The PDK used here is IHP SG13G2 with a modified .lib file: the timing, capacitance and power values were changed, while the .lef, .gds and wire RC files are unchanged. All results below are for the modified .lib, and differ from what the original PDK gives.

## src/rtl/blue_pkg.sv

```systemverilog
// rtl/blue_pkg.sv - shared op codes, error codes and FSM states for the Blue sequencer
package blue_pkg;

   // Result-mux select codes
   localparam logic [2:0] OP_ADD  = 3'b100;
   localparam logic [2:0] OP_SUB  = 3'b101;
   localparam logic [2:0] OP_OR   = 3'b110;
   localparam logic [2:0] OP_AND  = 3'b111;
   localparam logic [2:0] OP_XOR  = 3'b000;
   localparam logic [2:0] OP_SHR  = 3'b001;
   localparam logic [2:0] OP_MOV  = 3'b010;
   localparam logic [2:0] OP_EXCH = 3'b011;

   localparam int HALT_BIT = 7;

   localparam logic [1:0] ERR_OK   = 2'b00;
   localparam logic [1:0] ERR_TMO  = 2'b01;
   localparam logic [1:0] ERR_WRAP = 2'b10;

   typedef enum logic [2:0] {
      ST_IDLE  = 3'd0,
      ST_FETCH = 3'd1,
      ST_EXEC  = 3'd2,
      ST_WRITE = 3'd3,
      ST_FIN   = 3'd4
   } state_t;

endpackage

```

## src/rtl/blue_seq_ctrl_if.sv

```systemverilog
// rtl/blue_seq_ctrl_if.sv - start/done, instruction fetch and datapath control bundle
interface blue_seq_ctrl_if #(
   parameter int PC_W = 4
);
   logic            start;
   logic [PC_W-1:0] start_pc;
   logic            instr_req;
   logic [PC_W-1:0] instr_addr;
   logic            instr_ack;
   logic [7:0]      instr_data;
   logic [2:0]      sel;
   logic            ld_a;
   logic            ld_b;
   logic            busy;
   logic            done;
   logic [1:0]      err;

   // Sequencer side
   modport master (
      input  start, start_pc, instr_ack, instr_data,
      output instr_req, instr_addr, sel, ld_a, ld_b, busy, done, err
   );

   // Environment side: top-level control, instruction ROM, datapath
   modport slave (
      output start, start_pc, instr_ack, instr_data,
      input  instr_req, instr_addr, sel, ld_a, ld_b, busy, done, err
   );
endinterface

```

## src/rtl/blue_fetch_tmo.sv

```systemverilog
// rtl/blue_fetch_tmo.sv - fetch timeout counter with clear, enable and expire
module blue_fetch_tmo #(
   parameter int TMO_CYC = 15
) (
   input  logic clk,
   input  logic rst_n,
   input  logic clr_i,
   input  logic en_i,
   output logic expire_o
);
   localparam int CW = $clog2(TMO_CYC + 1);

   logic [CW-1:0] cnt_q;

   // Expire on the last allowed fetch cycle so the abort lands after exactly TMO_CYC cycles
   assign expire_o = (cnt_q == CW'(TMO_CYC - 1));

   // Count fetch cycles; saturate at expiry, clear on each new fetch
   always_ff @(posedge clk or negedge rst_n) begin
      if (!rst_n) begin
         cnt_q <= '0;
      end else if (clr_i) begin
         cnt_q <= '0;
      end else if (en_i && !expire_o) begin
         cnt_q <= cnt_q + 1'b1;
      end
   end

endmodule

```

## src/rtl/blue_seq_ctrl.sv

```systemverilog
// rtl/blue_seq_ctrl.sv - fetch/exec/write sequencer driving the Blue result mux and RA/RB loads
module blue_seq_ctrl
   import blue_pkg::*;
#(
   parameter int PC_W    = 4,
   parameter int TMO_CYC = 15
) (
   input  logic           clk,
   input  logic           rst_n,
   blue_seq_ctrl_if.master bus
);
   state_t          state_q, state_d;
   logic [PC_W-1:0] pc_q, pc_d;
   logic [2:0]      op_q, op_d;
   logic [2:0]      sel_q, sel_d;
   logic [1:0]      err_q, err_d;
   logic            tmo_clr;
   logic            tmo_exp;

   blue_fetch_tmo #(.TMO_CYC(TMO_CYC)) u_tmo (
      .clk      (clk),
      .rst_n    (rst_n),
      .clr_i    (tmo_clr),
      .en_i     (state_q == ST_FETCH),
      .expire_o (tmo_exp)
   );

   // State and datapath registers; sel resets to MOV so RA passes through unchanged
   always_ff @(posedge clk or negedge rst_n) begin
      if (!rst_n) begin
         state_q <= ST_IDLE;
         pc_q    <= '0;
         op_q    <= OP_MOV;
         sel_q   <= OP_MOV;
         err_q   <= ERR_OK;
      end else begin
         state_q <= state_d;
         pc_q    <= pc_d;
         op_q    <= op_d;
         sel_q   <= sel_d;
         err_q   <= err_d;
      end
   end

   // Next-state logic; ack is only looked at in FETCH, where instr_req is high
   always_comb begin
      state_d = state_q;
      pc_d    = pc_q;
      op_d    = op_q;
      sel_d   = sel_q;
      err_d   = err_q;
      tmo_clr = 1'b0;
      case (state_q)
         ST_IDLE: begin
            if (bus.start) begin
               pc_d    = bus.start_pc;
               err_d   = ERR_OK;
               tmo_clr = 1'b1;
               state_d = ST_FETCH;
            end
         end
         ST_FETCH: begin
            if (bus.instr_ack) begin
               op_d = bus.instr_data[2:0];
               if (bus.instr_data[HALT_BIT]) begin
                  state_d = ST_FIN;
               end else begin
                  sel_d   = bus.instr_data[2:0];
                  state_d = ST_EXEC;
               end
            end else if (tmo_exp) begin
               err_d   = ERR_TMO;
               state_d = ST_FIN;
            end
         end
         ST_EXEC: begin
            state_d = ST_WRITE;
         end
         ST_WRITE: begin
            if (pc_q == {PC_W{1'b1}}) begin
               err_d   = ERR_WRAP;
               state_d = ST_FIN;
            end else begin
               pc_d    = pc_q + 1'b1;
               tmo_clr = 1'b1;
               state_d = ST_FETCH;
            end
         end
         ST_FIN: begin
            state_d = ST_IDLE;
         end
         default: begin
            state_d = ST_IDLE;
         end
      endcase
   end

   // Moore outputs: load enables exist only in WRITE, which never repeats back-to-back
   always_comb begin
      bus.instr_req  = (state_q == ST_FETCH);
      bus.instr_addr = pc_q;
      bus.sel        = sel_q;
      bus.ld_a       = (state_q == ST_WRITE) && (op_q != OP_MOV);
      bus.ld_b       = (state_q == ST_WRITE) && ((op_q == OP_MOV) || (op_q == OP_EXCH));
      bus.busy       = (state_q != ST_IDLE);
      bus.done       = (state_q == ST_FIN);
      bus.err        = err_q;
   end

endmodule

```

## src/flat_wrapper.sv

```systemverilog
// flat-port wrapper written by rule: the top's interface ports become plain ports
module blue_seq_ctrl_flat import blue_pkg::*;
#(
   parameter int PC_W    = 4,
   parameter int TMO_CYC = 15
)
  (clk, rst_n, bus_start, bus_start_pc, bus_instr_ack, bus_instr_data, bus_instr_req, bus_instr_addr, bus_sel, bus_ld_a, bus_ld_b, bus_busy, bus_done, bus_err);
  blue_seq_ctrl_if #(.PC_W(PC_W)) bus_i ();
  input  logic clk;
  input  logic rst_n;
  input wire logic [$bits(bus_i.start)-1:0] bus_start;
  input wire logic [$bits(bus_i.start_pc)-1:0] bus_start_pc;
  input wire logic [$bits(bus_i.instr_ack)-1:0] bus_instr_ack;
  input wire logic [$bits(bus_i.instr_data)-1:0] bus_instr_data;
  output wire logic [$bits(bus_i.instr_req)-1:0] bus_instr_req;
  output wire logic [$bits(bus_i.instr_addr)-1:0] bus_instr_addr;
  output wire logic [$bits(bus_i.sel)-1:0] bus_sel;
  output wire logic [$bits(bus_i.ld_a)-1:0] bus_ld_a;
  output wire logic [$bits(bus_i.ld_b)-1:0] bus_ld_b;
  output wire logic [$bits(bus_i.busy)-1:0] bus_busy;
  output wire logic [$bits(bus_i.done)-1:0] bus_done;
  output wire logic [$bits(bus_i.err)-1:0] bus_err;
  assign bus_i.start = bus_start;
  assign bus_i.start_pc = bus_start_pc;
  assign bus_i.instr_ack = bus_instr_ack;
  assign bus_i.instr_data = bus_instr_data;
  assign bus_instr_req = bus_i.instr_req;
  assign bus_instr_addr = bus_i.instr_addr;
  assign bus_sel = bus_i.sel;
  assign bus_ld_a = bus_i.ld_a;
  assign bus_ld_b = bus_i.ld_b;
  assign bus_busy = bus_i.busy;
  assign bus_done = bus_i.done;
  assign bus_err = bus_i.err;
  blue_seq_ctrl #(.PC_W(PC_W), .TMO_CYC(TMO_CYC)) u_core (.clk(clk), .rst_n(rst_n), .bus(bus_i));
endmodule
```

## config.mk

```make
export PLATFORM = ihp-sg13g2
export DESIGN_NAME = blue_seq_ctrl_flat
export DESIGN_NICKNAME = d
export VERILOG_FILES = /design/src/rtl/blue_pkg.sv /design/src/rtl/blue_seq_ctrl_if.sv /design/src/rtl/blue_fetch_tmo.sv /design/src/rtl/blue_seq_ctrl.sv /design/src/flat_wrapper.sv
export SDC_FILE = /design/constraint.sdc
export NUM_CORES = 1
export LEC_CHECK = 0
export BUFFER_PORTS_ARGS = -buffer_cell sg13g2_buf_2
export CORE_AREA = 18 18 81 84
export DETAILED_ROUTE_END_ITERATION = 12
export DIE_AREA = 0 0 99 102
export LIB_FILES = /design/modified/sg13g2_stdcell_typ_1p20V_25C.lib
export PLACE_DENSITY = 0.73
export REMOVE_ABC_BUFFERS = 1
export SETUP_SLACK_MARGIN = 0.02
export SYNTH_ARGS = -nofsm -noshare
export SYNTH_HDL_FRONTEND = slang
export SYNTH_HIERARCHICAL = 1
export SYNTH_SLANG_ARGS = --single-unit
```

## constraint.sdc

```tcl
create_clock -name clk -period 1.85 [get_ports clk]
set_clock_uncertainty 0.2 [all_clocks]
set_input_delay 0.37 -clock clk [delete_from_list [all_inputs] [get_ports clk]]
set_output_delay 0.37 -clock clk [all_outputs]
set_load 0.005 [all_outputs]
```

## ihp-sg13g2_excerpts/config.mk

```make
# From ihp-sg13g2/config.mk (excerpt)
# The design's config.mk overrides what is set with ?=.
export DONT_USE_CELLS += \
sg13g2_lgcp_1 \
sg13g2_sighold \
sg13g2_slgcp_1 \
sg13g2_dfrbp_2
export IO_PLACER_V ?= Metal2
export IO_PLACER_H ?= Metal3
export CORE_MARGIN ?= 17.5
export PLACE_DENSITY ?= 0.65
export MIN_ROUTING_LAYER    ?= Metal2
export MAX_ROUTING_LAYER    ?= Metal5
```

## ihp-sg13g2_excerpts/tech.lef

```lef
# From ihp-sg13g2/lef/sg13g2_tech.lef (excerpt)
LAYER Metal1
  TYPE ROUTING ;
  DIRECTION HORIZONTAL ;
  PITCH 0.42 ;
  WIDTH 0.16 ;
END Metal1
LAYER Metal2
  TYPE ROUTING ;
  DIRECTION VERTICAL ;
  PITCH 0.48 ;
  WIDTH 0.20 ;
END Metal2
LAYER Metal3
  TYPE ROUTING ;
  DIRECTION HORIZONTAL ;
  PITCH 0.42 ;
  WIDTH 0.20 ;
END Metal3
LAYER Metal4
  TYPE ROUTING ;
  DIRECTION VERTICAL ;
  PITCH 0.48 ;
  WIDTH 0.20 ;
END Metal4
LAYER Metal5
  TYPE ROUTING ;
  DIRECTION HORIZONTAL ;
  PITCH 0.42 ;
  WIDTH 0.20 ;
END Metal5
# From ihp-sg13g2/lef/sg13g2_stdcell.lef (excerpt)
SITE CoreSite
  CLASS CORE ;
  SIZE 0.48 BY 3.78 ;
END CoreSite
```

## ihp-sg13g2_excerpts/setRC.tcl

```tcl
# From ihp-sg13g2/setRC.tcl (excerpt)
# Resistance in kohm and capacitance in pF, per um of wire. Final timing uses extracted values instead.
set_layer_rc -layer Metal2 -resistance 2.53519E-03 -capacitance 1.69121E-04
set_layer_rc -layer Metal3 -resistance 1.54329E-03 -capacitance 1.82832E-04
set_layer_rc -layer Metal4 -resistance 6.31424E-04 -capacitance 1.66454E-04
set_layer_rc -layer Metal5 -resistance 6.84051E-04 -capacitance 8.57431E-05
set_wire_rc -signal -resistance 2.07259E-03 -capacitance 1.73072E-04
set_wire_rc -clock -resistance 2.48603E-03 -capacitance 1.44812E-04
```

## ihp-sg13g2_excerpts/modified/cells.lib

```liberty
/* modified .lib: these are not the original PDK's values */
/* Excerpt of the modified library that the flow read. Cells: for some kinds of gate, the type with
   the most instances after synthesis of the first run. It also covers part of the worst setup path
   after layout of the first run. Delay tables are given for some arcs of that path, cut to the rows
   and columns near its slews and loads. The other tables are samples, cut to their first index
   points. Other cells, attributes and tables are omitted. */
/* /design/modified/sg13g2_stdcell_typ_1p20V_25C.lib (modified) */
library (sg13g2_stdcell_typ_1p20V_25C) {
  delay_model : table_lookup;
  capacitive_load_unit (1,pf);
  leakage_power_unit : "1pW";
  time_unit : "1ns";
  voltage_unit : "1V";
  nom_voltage : 1.2;
  power_lut_template (POWER_7x7ds1) {
    variable_1 : input_transition_time;
    variable_2 : total_output_net_capacitance;
  }
  lu_table_template (TIMING_DELAY_7x7ds1) {
    variable_1 : input_net_transition;
    variable_2 : total_output_net_capacitance;
  }
  power_lut_template (passive_POWER_7x1ds1) {
    variable_1 : input_transition_time;
  }
  cell (sg13g2_a21oi_1) {
    area : 9.072;
    cell_leakage_power : 136.228;
    pin (Y) {
      direction : "output";
      function : "!((A1*A2)+B1)";
      max_capacitance : 0.3;
      timing () {
        related_pin : "A1";
        timing_sense : negative_unate;
        timing_type : combinational;
        cell_rise (TIMING_DELAY_7x7ds1) {
          index_1 ("0.0186, 0.0966");
          index_2 ("0.001, 0.0234");
          values ( \
            "0.0431574, 0.164407", \
            "0.066836, 0.194269" \
          );
        }
      }
    }
    pin (A1) {
      direction : "input";
      capacitance : 0.00253169;
    }
    pin (A2) {
      direction : "input";
      capacitance : 0.00256157;
    }
    pin (B1) {
      direction : "input";
      capacitance : 0.00241776;
    }
  }
  cell (sg13g2_and2_1) {
    area : 9.072;
    cell_leakage_power : 123.849;
    pin (X) {
      direction : "output";
      function : "(A*B)";
      max_capacitance : 0.3;
      timing () {
        related_pin : "A";
        timing_sense : positive_unate;
        timing_type : combinational;
        cell_rise (TIMING_DELAY_7x7ds1) {
          index_1 ("0.0186, 0.0966, 0.174");
          index_2 ("0.001, 0.0234, 0.039");
          values ( \
            "0.0596677, 0.121574, 0.160907", \
            "0.0886385, 0.151421, 0.190685", \
            "0.10765, 0.171176, 0.210643" \
          );
        }
      }
    }
    pin (A) {
      direction : "input";
      capacitance : 0.00239001;
    }
    pin (B) {
      direction : "input";
      capacitance : 0.00238395;
    }
  }
  cell (sg13g2_buf_16) {
    area : 45.36;
    cell_leakage_power : 1510.08;
    pin (X) {
      direction : "output";
      function : "A";
      max_capacitance : 4.8;
    }
    pin (A) {
      direction : "input";
      capacitance : 0.0148334;
    }
  }
  cell (sg13g2_buf_2) {
    area : 9.072;
    pin (X) {
      direction : "output";
      function : "A";
      max_capacitance : 0.6;
      timing () {
        related_pin : "A";
        timing_sense : positive_unate;
        timing_type : combinational;
        cell_rise (TIMING_DELAY_7x7ds1) {
          index_1 ("0.0186, 0.0966");
          index_2 ("0.001, 0.0468, 0.078");
          values ( \
            "0.0313982, 0.0706731, 0.0951815", \
            "0.0523647, 0.0922449, 0.116726" \
          );
        }
      }
    }
    pin (A) {
      direction : "input";
      capacitance : 0.00227876;
    }
  }
  cell (sg13g2_dfrbpq_1) {
    area : 48.9888;
    cell_leakage_power : 331.835;
    pin (Q) {
      direction : "output";
      function : "IQ";
      max_capacitance : 0.3;
      timing () {
        related_pin : "CLK";
        timing_sense : non_unate;
        timing_type : rising_edge;
        cell_rise (TIMING_DELAY_7x7ds1) {
          index_1 ("0.0186, 0.0966");
          index_2 ("0.039, 0.0648");
          values ( \
            "0.18541, 0.235719", \
            "0.212194, 0.262252" \
          );
        }
      }
    }
    pin (CLK) {
      direction : "input";
      capacitance : 0.00238192;
      internal_power () {
        rise_power (passive_POWER_7x1ds1) {
          index_1 ("0.0186, 0.0966");
          values ( \
            "0.013698, 0.013219" \
          );
        }
      }
    }
    pin (D) {
      direction : "input";
      capacitance : 0.00122087;
    }
    pin (RESET_B) {
      direction : "input";
      capacitance : 0.00437453;
    }
    ff (IQ,IQN) {
      clear : "RESET_B'";
      clocked_on : "CLK";
      next_state : "D";
    }
  }
  cell (sg13g2_inv_1) {
    area : 5.4432;
    cell_leakage_power : 61.7431;
    pin (Y) {
      direction : "output";
      function : "!(A)";
      max_capacitance : 0.3;
      timing () {
        related_pin : "A";
        timing_sense : negative_unate;
        timing_type : combinational;
        cell_rise (TIMING_DELAY_7x7ds1) {
          index_1 ("0.0186, 0.0966, 0.174");
          index_2 ("0.001, 0.0234, 0.039");
          values ( \
            "0.0137783, 0.0568809, 0.0858518", \
            "0.0266884, 0.0853439, 0.115469", \
            "0.0331377, 0.10789, 0.141529" \
          );
        }
      }
    }
    pin (A) {
      direction : "input";
      capacitance : 0.00344094;
    }
  }
  cell (sg13g2_mux2_1) {
    area : 18.144;
    cell_leakage_power : 216.778;
    pin (X) {
      direction : "output";
      function : "(!S*A0)+(S*A1)";
      max_capacitance : 0.3;
      timing () {
        related_pin : "A0";
        timing_sense : positive_unate;
        timing_type : combinational;
        cell_rise (TIMING_DELAY_7x7ds1) {
          index_1 ("0.0186, 0.0966, 0.174");
          index_2 ("0.001, 0.0234");
          values ( \
            "0.0458799, 0.0868911", \
            "0.0665036, 0.107708", \
            "0.0805379, 0.122261" \
          );
        }
      }
      internal_power () {
        related_pin : "S";
        rise_power (POWER_7x7ds1) {
          index_1 ("0.0186, 0.0966");
          index_2 ("0.001, 0.0234");
          values ( \
            "0.0103475, 0.0107814", \
            "0.0102434, 0.0106553" \
          );
        }
      }
    }
    pin (A0) {
      direction : "input";
      capacitance : 0.00261372;
    }
    pin (A1) {
      direction : "input";
      capacitance : 0.00271153;
    }
    pin (S) {
      direction : "input";
      capacitance : 0.00474729;
    }
  }
  cell (sg13g2_nand2_1) {
    area : 7.2576;
    cell_leakage_power : 93.4324;
    pin (Y) {
      direction : "output";
      function : "!(A*B)";
      max_capacitance : 0.3;
    }
    pin (A) {
      direction : "input";
      capacitance : 0.00303023;
    }
    pin (B) {
      direction : "input";
      capacitance : 0.00312703;
    }
  }
  cell (sg13g2_nand3b_1) {
    area : 12.7008;
    pin (Y) {
      direction : "output";
      function : "!(!A_N*B*C)";
      max_capacitance : 0.3;
      timing () {
        related_pin : "C";
        timing_sense : negative_unate;
        timing_type : combinational;
        cell_fall (TIMING_DELAY_7x7ds1) {
          index_1 ("0.0966, 0.174");
          index_2 ("0.001, 0.0234");
          values ( \
            "0.0886306, 0.236029", \
            "0.106007, 0.263149" \
          );
        }
      }
    }
    pin (A_N) {
      direction : "input";
      capacitance : 0.00233369;
    }
    pin (B) {
      direction : "input";
      capacitance : 0.00312174;
    }
    pin (C) {
      direction : "input";
      capacitance : 0.00313933;
    }
  }
  cell (sg13g2_nor2_1) {
    area : 7.2576;
    cell_leakage_power : 77.1189;
    pin (Y) {
      direction : "output";
      function : "!(A+B)";
      max_capacitance : 0.3;
      internal_power () {
        related_pin : "B";
        rise_power (POWER_7x7ds1) {
          index_1 ("0.0186, 0.0966");
          index_2 ("0.001, 0.0234");
          values ( \
            "0.00193233, 0.00229375", \
            "0.00186016, 0.00207464" \
          );
        }
      }
    }
    pin (A) {
      direction : "input";
      capacitance : 0.00294946;
    }
    pin (B) {
      direction : "input";
      capacitance : 0.00283149;
    }
  }
  cell (sg13g2_nor3_1) {
    area : 9.072;
    pin (Y) {
      direction : "output";
      function : "!(A+B+C)";
      max_capacitance : 0.3;
      timing () {
        related_pin : "C";
        timing_sense : negative_unate;
        timing_type : combinational;
        cell_rise (TIMING_DELAY_7x7ds1) {
          index_1 ("0.0186, 0.0966, 0.174, 0.3294");
          index_2 ("0.001, 0.0234");
          values ( \
            "0.0467245, 0.217518", \
            "0.0679388, 0.242522", \
            "0.081938, 0.2683", \
            "0.101515, 0.319142" \
          );
        }
      }
    }
    pin (A) {
      direction : "input";
      capacitance : 0.00292065;
    }
    pin (B) {
      direction : "input";
      capacitance : 0.00293159;
    }
    pin (C) {
      direction : "input";
      capacitance : 0.0028118;
    }
  }
  cell (sg13g2_o21ai_1) {
    area : 9.072;
    cell_leakage_power : 84.8488;
    pin (Y) {
      direction : "output";
      function : "!((A1+A2)*B1)";
      max_capacitance : 0.3;
      timing () {
        related_pin : "A1";
        timing_sense : negative_unate;
        timing_type : combinational;
        cell_rise (TIMING_DELAY_7x7ds1) {
          index_1 ("0.0186, 0.0966");
          index_2 ("0.001, 0.0234");
          values ( \
            "0.0461206, 0.154303", \
            "0.0657903, 0.176662" \
          );
        }
      }
    }
    pin (A1) {
      direction : "input";
      capacitance : 0.00418072;
    }
    pin (A2) {
      direction : "input";
      capacitance : 0.00414234;
    }
    pin (B1) {
      direction : "input";
      capacitance : 0.00397994;
    }
  }
  cell (sg13g2_or2_1) {
    area : 9.072;
    cell_leakage_power : 74.6817;
    pin (X) {
      direction : "output";
      function : "(A+B)";
      max_capacitance : 0.3;
      timing () {
        related_pin : "A";
        timing_sense : positive_unate;
        timing_type : combinational;
        cell_rise (TIMING_DELAY_7x7ds1) {
          index_1 ("0.0186, 0.0966");
          index_2 ("0.001, 0.0234, 0.039");
          values ( \
            "0.0417114, 0.0905323, 0.122673", \
            "0.0692125, 0.118421, 0.1506" \
          );
        }
      }
    }
    pin (A) {
      direction : "input";
      capacitance : 0.00259219;
    }
    pin (B) {
      direction : "input";
      capacitance : 0.00241198;
    }
  }
  cell (sg13g2_xor2_1) {
    area : 14.5152;
    cell_leakage_power : 210.691;
    pin (X) {
      direction : "output";
      function : "(A^B)";
      max_capacitance : 0.3;
      timing () {
        related_pin : "A";
        timing_sense : non_unate;
        timing_type : combinational;
        cell_rise (TIMING_DELAY_7x7ds1) {
          index_1 ("0.0186, 0.0966");
          index_2 ("0.001, 0.0234, 0.039");
          values ( \
            "0.0540281, 0.175414, 0.25855", \
            "0.0803524, 0.205866, 0.289273" \
          );
        }
      }
    }
    pin (A) {
      direction : "input";
      capacitance : 0.00580272;
    }
    pin (B) {
      direction : "input";
      capacitance : 0.00518697;
    }
  }
}
```

# results with the modified .lib
* Cells and area after synthesis of the first run, for the excerpt's cell types
Cells by type:
- dfrbpq_1 | number 19, area 930.8 µm²
- nor2_1 | number 13, area 94.3 µm²
- o21ai_1 | number 9, area 81.6 µm²
- nand2_1 | number 8, area 58.1 µm²
- inv_1 | number 8, area 43.5 µm²
- mux2_1 | number 5, area 90.7 µm²
- a21oi_1 | number 5, area 45.4 µm²
- xor2_1 | number 3, area 43.5 µm²
- nand3b_1 | number 3, area 38.1 µm²
- and2_1 | number 3, area 27.2 µm²
- nor3_1 | number 3, area 27.2 µm²
- or2_1 | number 3, area 27.2 µm²
- buf_16 | number 1, area 45.4 µm²
- other types (13) | number 24, area 273.9 µm²
- total | number 107, area 1827.0 µm²

* Slew, load and delay along the final worst setup path of the first run
Extracted parasitics: loads include the wires, and delays are computed at the effective capacitance, not at the whole load.
Start of the path: kind reg-to-output, launch clock arrival 0.0937 ns
Arc by arc:
- dfrbpq_1 | pins CLK->Q, edge in and out rise->rise, input wire delay 0.0000 ns, input transition 0.0255 ns, load capacitance 0.0411 pF, cell delay 0.1913 ns, arrival at the output 0.2850 ns
- nand3b_1 | pins C->Y, edge in and out rise->fall, input wire delay 0.0006 ns, input transition 0.1200 ns, load capacitance 0.0126 pF, cell delay 0.1715 ns, arrival at the output 0.4572 ns
- nor3_1 | pins C->Y, edge in and out fall->rise, input wire delay 0.0001 ns, input transition 0.1353 ns, load capacitance 0.0033 pF, cell delay 0.0935 ns, arrival at the output 0.5508 ns
- buf_2 | pins A->X, edge in and out rise->rise, input wire delay 0.0000 ns, input transition 0.0825 ns, load capacitance 0.0078 pF, cell delay 0.0544 ns, arrival at the output 0.6053 ns
End of the path: arrival 0.6054 ns, data required time 1.2800 ns, path slack 0.6746 ns

# results with the modified .lib
==> impl_metrics.py, run 1 <==
metrics = {
    "synth": {
        "synth_commonest_cells": "dfrbpq_1 (19), nor2_1 (13), o21ai_1 (9), inv_1 (8), nand2_1 (8)",
        "netlist_area_sq_um": 1830,
        "yosysMostFrequentCell": "dfrbpq_1",
        "syn_avg_cell_area_sq_um": 17.1,
        "syn_inst": 107,
        "yosys.area.top_type": "dfrbpq_1",
        "yosysTopAreaCellShare": 0.509,
        "synth_ff_type": "dfrbpq_1",
        "ys_types": 26,
        "ys_seq_area_frac": 0.509,
        "synth-seq-cells": 19,
        "synth_warnings": 5,
        "synth_area_leaders": "dfrbpq_1 (51%), nor2_1 (5.2%), mux2_1 (5.0%)",
    },
    "worst_setup_path": {
        "end_kind": "primary output",
        "critPathBufInv": 1,
        "r2r-start": "u_core/state_q[1]$_DFFE_PN0P_",
        "worst-setup-path-type": "register to primary output",
        "cp_top_family": "simple AND/OR/NAND/NOR gates",
        "crit_slowest_cell": "dfrbpq_1",
        "crit_start": "u_core/state_q[1]$_DFFE_PN0P_",
        "crit_required_ns": 1.28,
        "start_kind": "register",
        "cpPeakStageDelay_ns": 0.19,
        "arrival_ns": 0.61,
        "crit_fanout": 8,
        "cp_cell_sequence": "nand3b_1, nor3_1, buf_2",
    },
    "clock_tree": {
        "clk_pin_slew_ns": 0.03,
        "post_cts_resized": 0,
        "clockRootBuffer": "buf_2",
        "insertion_delay_ns": 0.10,
        "cts.htree.levels": 2,
        "clock_path_buffers": 2,
        "cts_hold_repair.buffers": 0,
        "clock_sinks": 19,
        "cts_tree": "done",
        "numCtsBuffers": 5,
        "cts_setup_buffers": 0,
    },
    "finish": {
        "synthToLayoutAreaGrowth_pct": 13.3,
        "final_util": 0.516,
        "nFillCells": 239,
        "n_antenna_cell": 0,
        "seqCellArea_sq_um": 931,
        "multiInputGateArea_sq_um": 786,
        "drive_gt1_frac": 0.259,
        "final_nets": 156,
    },
    "pwr": {
        "power.share.combinational": 0.295,
        "switchingPower_mw": 0.403,
        "power_frac_seq": 0.610,
        "ir_drop_v": 0.00411,
        "total_power_mw": 1.80,
        "p_int_mw": 1.40,
        "p_leak_nw": 87.9,
        "swShare": 0.224,
        "clockPowerShare": 0.095,
        "power_per_cell_area_nw_per_um2": 869,
    },
    "sta": {
        "post-route-period-util": 0.635,
        "final_hold_viol_count": 0,
        "tns_ns": 0,
        "maxSlewViolCount": 0,
        "max-slew-margin-rel": 0.870,
        "post-route-min-period_ns": 1.18,
        "rsz0062_at_grt": "no",
        "tightest_slew_ns": 0.325,
        "max_freq_mhz": 851,
        "drv_fanout": 0,
        "setup_viol": 0,
    },
    "routing": {
        "route.metal4.wl_microns": 58,
        "metal3_length_microns": 1470,
        "wl_metal2_microns": 1640,
        "final_antenna_net_count": 0,
        "firstDrtPassIters": 4,
        "route.detailed.drc": 0,
        "dr_total_vias": 830,
        "drt-wirelength-per-cell_microns": 22.9,
        "drt_iter0_drc": 68,
        "drt-total-wl_microns": 3180,
        "vias_per_cell": 5.97,
    },
    "global_route": {
        "antenna_found_initial": 0,
        "grt-ovfl-total": 0,
        "grt_max_degree": 9,
        "grt_pass1_wl_microns": 5300,
        "grt_pass1_vias": 891,
        "grt_usage": 0.0492,
    },
    "floorplanning": {
        "io_pins": 30,
        "die_w_microns": 99,
        "rows": 17,
        "core_sq_um": 4010,
        "start_util": 0.456,
        "dieArea_sq_um": 10100,
        "tapCellCount": 0,
        "dieHeight_microns": 102,
    },
    "flow_run": {
        "cap_viol_max_count": 0,
    },
    "worst_hold_path": {
        "min-delay-start": "u_core/bus.sel[1]$_DFFE_PN1P_",
        "hp-class": "register to register",
    },
    "run_status": {
        "status": "complete, no violations",
    },
    "place": {
        "place_hpwl_microns": 2500,
        "place.gp.congestion": 0.509,
        "io_buffers": 25,
    },
}
-- kinds of logic (layout without fill, tap and decap cells) --
kind of cell	after synthesis	in the layout	synth area share
compound gates	18	18	0.0953
xor+xnor	3	3	0.0238
buf+inv	11	43	0.0606
flops	19	19	0.509
mux	7	7	0.0715
simple gates	49	49	0.239
-- worst paths after layout --
| check | to | slack (ns) | depth (start not counted) |
|---|---|---|---|
| max | bus_ld_b | 0.67 | 3 |
| min | u_core/bus.sel[1]$_DFFE_PN1P_ | 0.006 | 2 |
| max reg2reg | u_core/u_tmo/cnt_q[3]$_DFFE_PN0P_ | 0.81 | 5 |
| min reg2reg | u_core/bus.sel[1]$_DFFE_PN1P_ | 0.006 | 2 |
| max in group asynchronous | u_core/u_tmo/cnt_q[0]$_DFFE_PN0P_ | 1.11 | 2 |
| min in group asynchronous | u_core/bus.instr_addr[1]$_DFFE_PN0P_ | 0.20 | 1 |
-- power by group through the flow --
stage | clock, mW | sequential, mW | combinational [mW]
5_1_grt | 0.193 | 1.12 | 0.597
3_3_place_gp | 0 | 1.10 | 0.522
2_1_floorplan | 0 | 1.09 | 0.324
6_report | 0.171 | 1.10 | 0.530
3_5_place_dp | 0 | 1.10 | 0.534
4_1_cts | 0.175 | 1.10 | 0.539
-- state kept, by name, summed over array words and instances, names as in the netlist --
signal,cells
u_core/bus.err,2
u_core/op_q,3
u_core/u_tmo/cnt_q,4
u_core/bus.instr_addr,4
u_core/state_q,3
u_core/bus.sel,3
-- tightest hold or removal path, cell delays in order (launching register included) --
cell,delay (ns)
dfrbpq_1,0.12
nand2_1,0.04
o21ai_1,0.03
-- routing by layer --
layer / vias to the layer above / track usage / share of wire
Metal5: - / 0 / 0.0060
Metal4: 2 / 0.000940 / 0.018
Metal3: 16 / 0.0829 / 0.46
Metal2: 367 / 0.116 / 0.51
Metal1: 445 / - / -
-- stage by stage --
step | area, sq um | setup slack (ns) | std cells | hold slack, ns
global route | 2070 | 0.576 | 139 | 0.0219
detailed placement | 2020 | 0.704 | 133 | -0.00195
finish | 2070 | 0.675 | 139 | 0.00587
global placement | 2020 | 0.699 | 133 | 0.000321
floorplan | 1760 | 0.696 | 104 | -0.00716
CTS | 2070 | 0.661 | 139 | 0.00890
-- layout by cell type (no fill, tap or decap), drive strengths merged --
cell	synthesis	final
nand3b	3	3
a221oi	1	1
a22oi	3	3
dfrbpq	19	19
nand3	5	5
buf	3	35
and4	1	1
nand2	9	9
inv	8	8
xor2	3	3
nand2b	1	1
mux2	7	7
nor2b	4	4
nor3	4	4
or2	3	3
a21oi	5	5
o21ai	9	9
nand4	2	2
and2	3	3
nor2	14	14
-- area by class of cell --
class                   instances  area share
multi-input cells              77       0.379
clock buffers                   6      0.0263
flip-flops and latches         19       0.450
inverters                       8      0.0210
repair buffers                 29       0.124
No activity file was read; power rests on OpenSTA's default activity.
==> inputs of run 2 (changes only) <==
ABC_AREA = 1   (was unset)
PLACE_DENSITY = 0.75   (was 0.73)
clock period = 1.11 ns   (was 1.85 ns; I/O delays follow)
# results with the modified .lib
==> run 2 against run 1 <==
  * First-iteration DRC count is 4.4% lower
  * Clock power increased by 66%
  * Die area unchanged
  * Largest cell class unchanged
  * Worst hold slack lost 0.0057 ns
  * Routed wire length is 12% higher
  * Critical path type unchanged
  * Non-clock buffer count up 9
  * Global-route usage is 0.37 points higher
  * Combinational power up 130%
==> impl_metrics.py, run 2 <==
metrics = {
    "sta": {
        "post-route-period-util": 0.941,
        "max-slew-margin-rel": 0.949,
        "final_hold_viol_count": 0,
        "tightest_slew_ns": 0.128,
        "maxSlewViolCount": 0,
        "post-route-min-period_ns": 1.04,
        "rsz0062_at_grt": "no",
        "tns_ns": 0,
        "max_freq_mhz": 958,
        "setup_viol": 0,
        "drv_fanout": 0,
    },
    "synth": {
        "ys_seq_area_frac": 0.485,
        "yosysTopAreaCellShare": 0.485,
        "synth_ff_type": "dfrbpq_1",
        "synth_commonest_cells": "dfrbpq_1 (19), nor2_1 (19), inv_1 (16), o21ai_1 (12)",
        "synth_area_leaders": "dfrbpq_1 (49%), nor2_1 (7.2%), o21ai_1 (5.7%)",
        "syn_avg_cell_area_sq_um": 14.9,
        "netlist_area_sq_um": 1920,
        "syn_inst": 129,
        "synth_warnings": 5,
        "synth-seq-cells": 19,
        "ys_types": 23,
        "yosys.area.top_type": "dfrbpq_1",
    },
    "finish": {
        "n_antenna_cell": 0,
        "mostFrequentLayoutCell": "buf_2",
        "synthToLayoutAreaGrowth_pct": 19.2,
        "final_nets": 189,
        "final_cell_area_sq_um": 2290,
        "drive_gt1_frac": 0.302,
        "final_cell_mix": "buf_2 (31), nor2_1 (19), dfrbpq_1 (19), inv_1 (15), buf_1 (13)",
    },
    "routing": {
        "drt-total-wl_microns": 3540,
        "vias_per_cell": 5.52,
        "dr_total_vias": 949,
        "firstDrtPassIters": 4,
        "drt_iter0_drc": 65,
        "final_antenna_net_count": 0,
        "route.detailed.drc": 0,
        "drt-wirelength-per-cell_microns": 20.6,
    },
    "floorplanning": {
        "rows": 17,
        "io_pins": 30,
        "dieArea_sq_um": 10100,
        "dieHeight_microns": 102,
        "core_sq_um": 4010,
        "die_w_microns": 99,
        "start_util": 0.478,
        "tapCellCount": 0,
    },
    "flow_run": {
        "cap_viol_max_count": 0,
    },
    "clock_tree": {
        "numCtsBuffers": 5,
        "clock_path_buffers": 2,
        "cts.htree.levels": 2,
        "cts_tree": "done",
        "clock_sinks": 19,
        "clk_pin_slew_ns": 0.03,
        "cts_hold_repair.buffers": 0,
        "insertion_delay_ns": 0.10,
        "clockRootBuffer": "buf_2",
    },
    "global_route": {
        "grt_usage": 0.0529,
        "antenna_found_initial": 0,
        "grt_pass1_wl_microns": 5710,
        "grt_pass1_vias": 959,
        "grt_max_degree": 9,
        "grt-ovfl-total": 0,
    },
    "worst_setup_path": {
        "crit_required_ns": 0.69,
        "end_kind": "primary output",
        "start_kind": "register",
        "crit_slowest_cell": "dfrbpq_1",
        "reg2reg_slack_ns": 0.12,
        "crit_fanout": 4,
        "critPathBufInv": 3,
        "cp_top_family": "simple AND/OR/NAND/NOR gates",
        "arrival_ns": 0.62,
        "worst-setup-path-type": "register to primary output",
        "cpPeakStageDelay_ns": 0.18,
        "cp_cell_sequence": "inv_4, nor3_2, inv_1, nor3_1, buf_2",
    },
    "pwr": {
        "power_frac_seq": 0.552,
        "ir_drop_v": 0.0161,
        "p_leak_nw": 81.5,
        "p_int_mw": 2.48,
        "swShare": 0.272,
        "power.share.combinational": 0.365,
        "power_per_cell_area_nw_per_um2": 1490,
        "switchingPower_mw": 0.924,
        "clockPowerShare": 0.083,
    },
    "worst_hold_path": {
        "hp-class": "register to register",
    },
    "place": {
        "place_hpwl_microns": 2920,
        "placed_cell_area_sq_um": 2200,
        "place.gp.congestion": 0.476,
        "io_buffers": 25,
    },
    "run_status": {
        "status": "complete, no violations",
    },
}
-- run 2: cell count changes after synthesis, sizes merged, moves of 3 or more --
| cell | previous run | this run |
|---|---|---|
| o21ai | 9 | 12 |
| nand2 | 9 | 14 |
| inv | 8 | 18 |
| nand3 | 5 | 2 |
| nand3b | 3 | 0 |
| xor2 | 3 | 0 |
| and2 | 3 | 0 |
| a21oi | 5 | 8 |
| mux2 | 7 | 3 |
| or2 | 3 | 0 |
| nor3 | 4 | 13 |
| nor2b | 4 | 8 |
| nor2 | 14 | 26 |
-- run 2: final timing paths --
kind / startpoint / to / depth (start not counted)
min in group asynchronous: rst_n / u_core/bus.sel[0]$_DFFE_PN0P_ / 2
worst max register to register: u_core/state_q[0]$_DFFE_PN0P_ / u_core/bus.instr_addr[3]$_DFFE_PN0P_ / 7
worst min-delay path: u_core/bus.err[1]$_DFFE_PN0P_ / u_core/bus.err[1]$_DFFE_PN0P_ / 2
worst max-delay path: u_core/state_q[0]$_DFFE_PN0P_ / bus_ld_b / 5
max in group asynchronous: rst_n / u_core/bus.instr_addr[3]$_DFFE_PN0P_ / 3
worst min register to register: u_core/bus.err[1]$_DFFE_PN0P_ / u_core/bus.err[1]$_DFFE_PN0P_ / 2
-- run 2: power by group through the flow --
stage / logic (mW) / registers [mW] / clock network [mW]
after floorplan: 0.763 / 1.86 / 0
after global placement: 1.17 / 1.87 / 0
after detailed placement: 1.22 / 1.89 / 0
after CTS: 1.22 / 1.88 / 0.290
after global routing: 1.38 / 1.91 / 0.318
final: 1.24 / 1.88 / 0.284
-- run 2: worst register-to-register path, stage by stage (launching register included) --
cell and delay [ns]:
dfrbpq_1 0.18, inv_4 0.03, nor3_2 0.11, inv_1 0.07
buf_1 0.09, nor2_1 0.09, a22oi_1 0.07, o21ai_1 0.08
-- run 2: cell families (layout without fill, tap and decap cells) --
group,Yosys count,in the layout,share of synthesized area
AO/OA/AOI/OAI,22,22,0.110
XOR/XNOR,2,2,0.0151
multiplexers,3,3,0.0293
flip-flops,19,19,0.485
AND/OR/NAND/NOR,64,64,0.301
buffers and inverters,19,62,0.0596
-- run 2: per-layer routing --
layer / up-vias / wire [microns] / GRT usage
Metal1: 517 / - / -
Metal2: 412 / 2150 / 0.148
Metal3: 20 / 1280 / 0.0717
Metal4: 0 / 108 / 0
Metal5: - / 0 / 0
-- run 2: final cells by class --
| type | instances | area [sq um] |
|---|---|---|
| Inverter | 18 | 107 |
| Clock buffer | 6 | 54.4 |
| Sequential cell | 19 | 931 |
| Timing Repair Buffer | 38 | 321 |
| Fill cell | 234 | 1720 |
| Multi-Input combinational cell | 91 | 873 |
-- run 2: what timing repair did --
| action | CTS | global route |
|---|---|---|
| setup buffers | 0 | 4 |
| setup endpoints to repair | 0 | 4 |
| resized for setup | 0 | 1 |
-- run 2: stage by stage --
stage / setup slack, ns / total power [mW] / hold WS (ns) / cells / utilization
after global placement: 0.0800 / 3.04 / -0.00525 / 162 / 0.549
final: 0.0657 / 3.40 / 0.000153 / 172 / 0.570
after floorplan: 0.136 / 2.63 / -0.00890 / 128 / -
after global routing: 0.0144 / 3.60 / 0.00946 / 172 / 0.570
after CTS: 0.0444 / 3.39 / 0.00404 / 168 / 0.562
after detailed placement: 0.0581 / 3.11 / -0.00256 / 162 / 0.549
==> inputs of run 3 (changes only) <==
CORE_AREA = unset   (was 18 18 81 84)
CORE_UTILIZATION = 48   (was unset)
DIE_AREA = unset   (was 0 0 99 102)
PLACE_DENSITY = 0.77   (was 0.75)
clock period = 0.8 ns   (was 1.11 ns; I/O delays follow)
# results with the modified .lib
==> run 3 against run 2 <==
  * The flow now finishes with violations (setup timing)
  * Sequential power increased by 37%
  * Non-clock buffer count increased by 60
  * Critical path depth increased by 4
  * Total power increased by 88%
  * Sequential share of layout area decreased by 11 points
  * Via count increased by 39%
  * Clock power increased by 46%
  * Utilization increased by 25 points
  * Global-route usage increased by 2.3 points
  * Routed wire length increased by 51%
  * Final area increased by 36%
  * Clock-buffer cell count unchanged
  * Critical path type is now register to register
  * Critical endpoint is now u_core/u_tmo/cnt_q[1]$_DFFE_PN0P_
==> impl_metrics.py, run 3 (synthesized netlist as in run 2, its figures left out) <==
metrics = {
    "sta": {
        "tightest_slew_ns": 0.181,
        "post-route-min-period_ns": 0.943,
        "post-route-period-util": 1.18,
        "tns_ns": -2.24,
        "setup_viol": 24,
        "maxSlewViolCount": 0,
        "max_freq_mhz": 1060,
        "final_hold_viol_count": 0,
        "setup_ws_ns": -0.143,
        "drv_fanout": 0,
        "max-slew-margin-rel": 0.928,
        "rsz0062_at_grt": "yes",
    },
    "global_route": {
        "grt_pass1_vias": 1224,
        "grtUsagemetal3": 0.100,
        "grt_max_degree": 9,
        "busiest_layer": "Metal2",
        "grt_pass1_wl_microns": 7620,
        "grt_usage": 0.0756,
        "antenna_found_initial": 0,
        "metal4_usage": 0.0176,
        "grtUsagemetal2": 0.200,
        "grt-ovfl-total": 0,
    },
    "finish": {
        "synthToLayoutAreaGrowth_pct": 62.4,
        "drive_gt1_frac": 0.487,
        "stdcell_count": 232,
        "final_cell_mix": "buf_1 (48), buf_2 (43), nor2_2 (19), dfrbpq_1 (15), o21ai_1 (12)",
        "final_nets": 249,
        "n_antenna_cell": 0,
        "mostFrequentLayoutCell": "buf_1",
        "final_cell_area_sq_um": 3120,
        "final_util": 0.819,
    },
    "worst_setup_path": {
        "start_kind": "register",
        "end_kind": "register",
        "cpPeakStageDelay_ns": 0.13,
        "cp_cell_sequence": "nand2_2, nor3_2, nor2_2, nor2b_2, inv_2, buf_2, nor3_2, nor2_2, inv_1",
        "arrival_ns": 0.76,
        "worst-setup-path-type": "register to register",
        "crit_required_ns": 0.62,
        "crit_fanout": 5,
        "crit_slowest_cell": "dfrbpq_2",
    },
    "clock_tree": {
        "cts_tree": "done",
        "clockRootBuffer": "buf_2",
        "numCtsBuffers": 5,
        "clock_path_buffers": 2,
        "cts.htree.levels": 2,
        "insertion_delay_ns": 0.11,
        "clock_sinks": 19,
        "clk_pin_slew_ns": 0.04,
    },
    "floorplanning": {
        "dieArea_sq_um": 9650,
        "tapCellCount": 0,
        "rows": 16,
        "io_pins": 30,
        "start_util": 0.504,
        "die_w_microns": 98.2,
        "core_sq_um": 3800,
        "dieHeight_microns": 98.2,
    },
    "pwr": {
        "p_leak_nw": 61.5,
        "power_per_cell_area_nw_per_um2": 2050,
        "ir_drop_v": 0.0226,
    },
    "run_status": {
        "status": "complete, but fails checks",
        "violations": "setup timing",
    },
    "routing": {
        "route.detailed.drc": 0,
        "vias_per_cell": 5.69,
        "dr_total_vias": 1320,
        "final_antenna_net_count": 0,
        "drt_iter0_drc": 125,
        "drt-wirelength-per-cell_microns": 23.0,
        "firstDrtPassIters": 4,
        "drt-total-wl_microns": 5340,
    },
    "place": {
        "io_buffers": 25,
        "dpl.cell_count": 195,
        "place.gp.congestion": 0.496,
        "placed_cell_area_sq_um": 2450,
        "place_hpwl_microns": 3120,
    },
    "worst_hold_path": {
        "hp-class": "register to register",
    },
    "flow_run": {
        "cap_viol_max_count": 0,
    },
}
[run 3: per-layer routing]
metal / routed length (microns) / vias up
Metal2: 2740 / 611
Metal1: - / 637
Metal3: 2030 / 72
Metal5: 0 / -
Metal4: 567 / 0
[run 3: repair_timing]
item	4_1_cts	5_1_grt
pin swaps	17	23
setup buffers	23	11
setup endpoints to repair	24	24
hold buffers	3	1
cloned	0	0
gates resized for setup	44	31
hold endpoints to repair	6	6
[run 3: area by class of cell]
cell class                      count  area, sq um
Sequential cell                    19          938
Fill cell                         142          688
Multi-Input combinational cell     91         1020
Clock buffer                        6         54.4
Inverter                           18          125
Timing Repair Buffer               98          974
[run 3: path summary, 6_finish.rpt]
| check | from | end | slack [ns] | cells after the start |
|---|---|---|---|---|
| worst min register to register | u_core/bus.err[0]$_DFFE_PN0P_ | u_core/bus.err[0]$_DFFE_PN0P_ | 0.006 | 2 |
| min in group asynchronous | rst_n | u_core/bus.sel[1]$_DFFE_PN1P_ | 0.20 | 2 |
| worst max-delay path | u_core/bus.instr_addr[0]$_DFFE_PN0P_ | u_core/u_tmo/cnt_q[1]$_DFFE_PN0P_ | -0.14 | 9 |
| max in group asynchronous | rst_n | u_core/bus.sel[0]$_DFFE_PN0P_ | 0.06 | 3 |
| worst min-delay path | u_core/bus.err[0]$_DFFE_PN0P_ | u_core/bus.err[0]$_DFFE_PN0P_ | 0.006 | 2 |
| worst max register to register | u_core/bus.instr_addr[0]$_DFFE_PN0P_ | u_core/u_tmo/cnt_q[1]$_DFFE_PN0P_ | -0.14 | 9 |
[run 3: critical path: cells and delay by family (launching register included)]
kind | cells | cell delay, ns
buf+inv | 3 | 0.12
flops | 1 | 0.13
simple gates | 6 | 0.42
[run 3: stage by stage]
step	total power, mW	hold WS (ns)	worst slack, ns
2_1_floorplan	3.64	-0.00890	-0.174
4_1_cts	5.77	0.00182	-0.0968
3_3_place_gp	4.62	-0.00581	-0.0768
6_report	6.39	0.00646	-0.143
5_1_grt	6.72	0.00766	-0.176
3_5_place_dp	4.72	-0.00406	-0.119
[run 3: where the power goes]
part | total (mW) | switching (mW) | internal (mW)
sequential | 2.57 | 0.198 | 2.37
clock | 0.415 | 0.199 | 0.216
combinational | 3.40 | 1.45 | 1.95
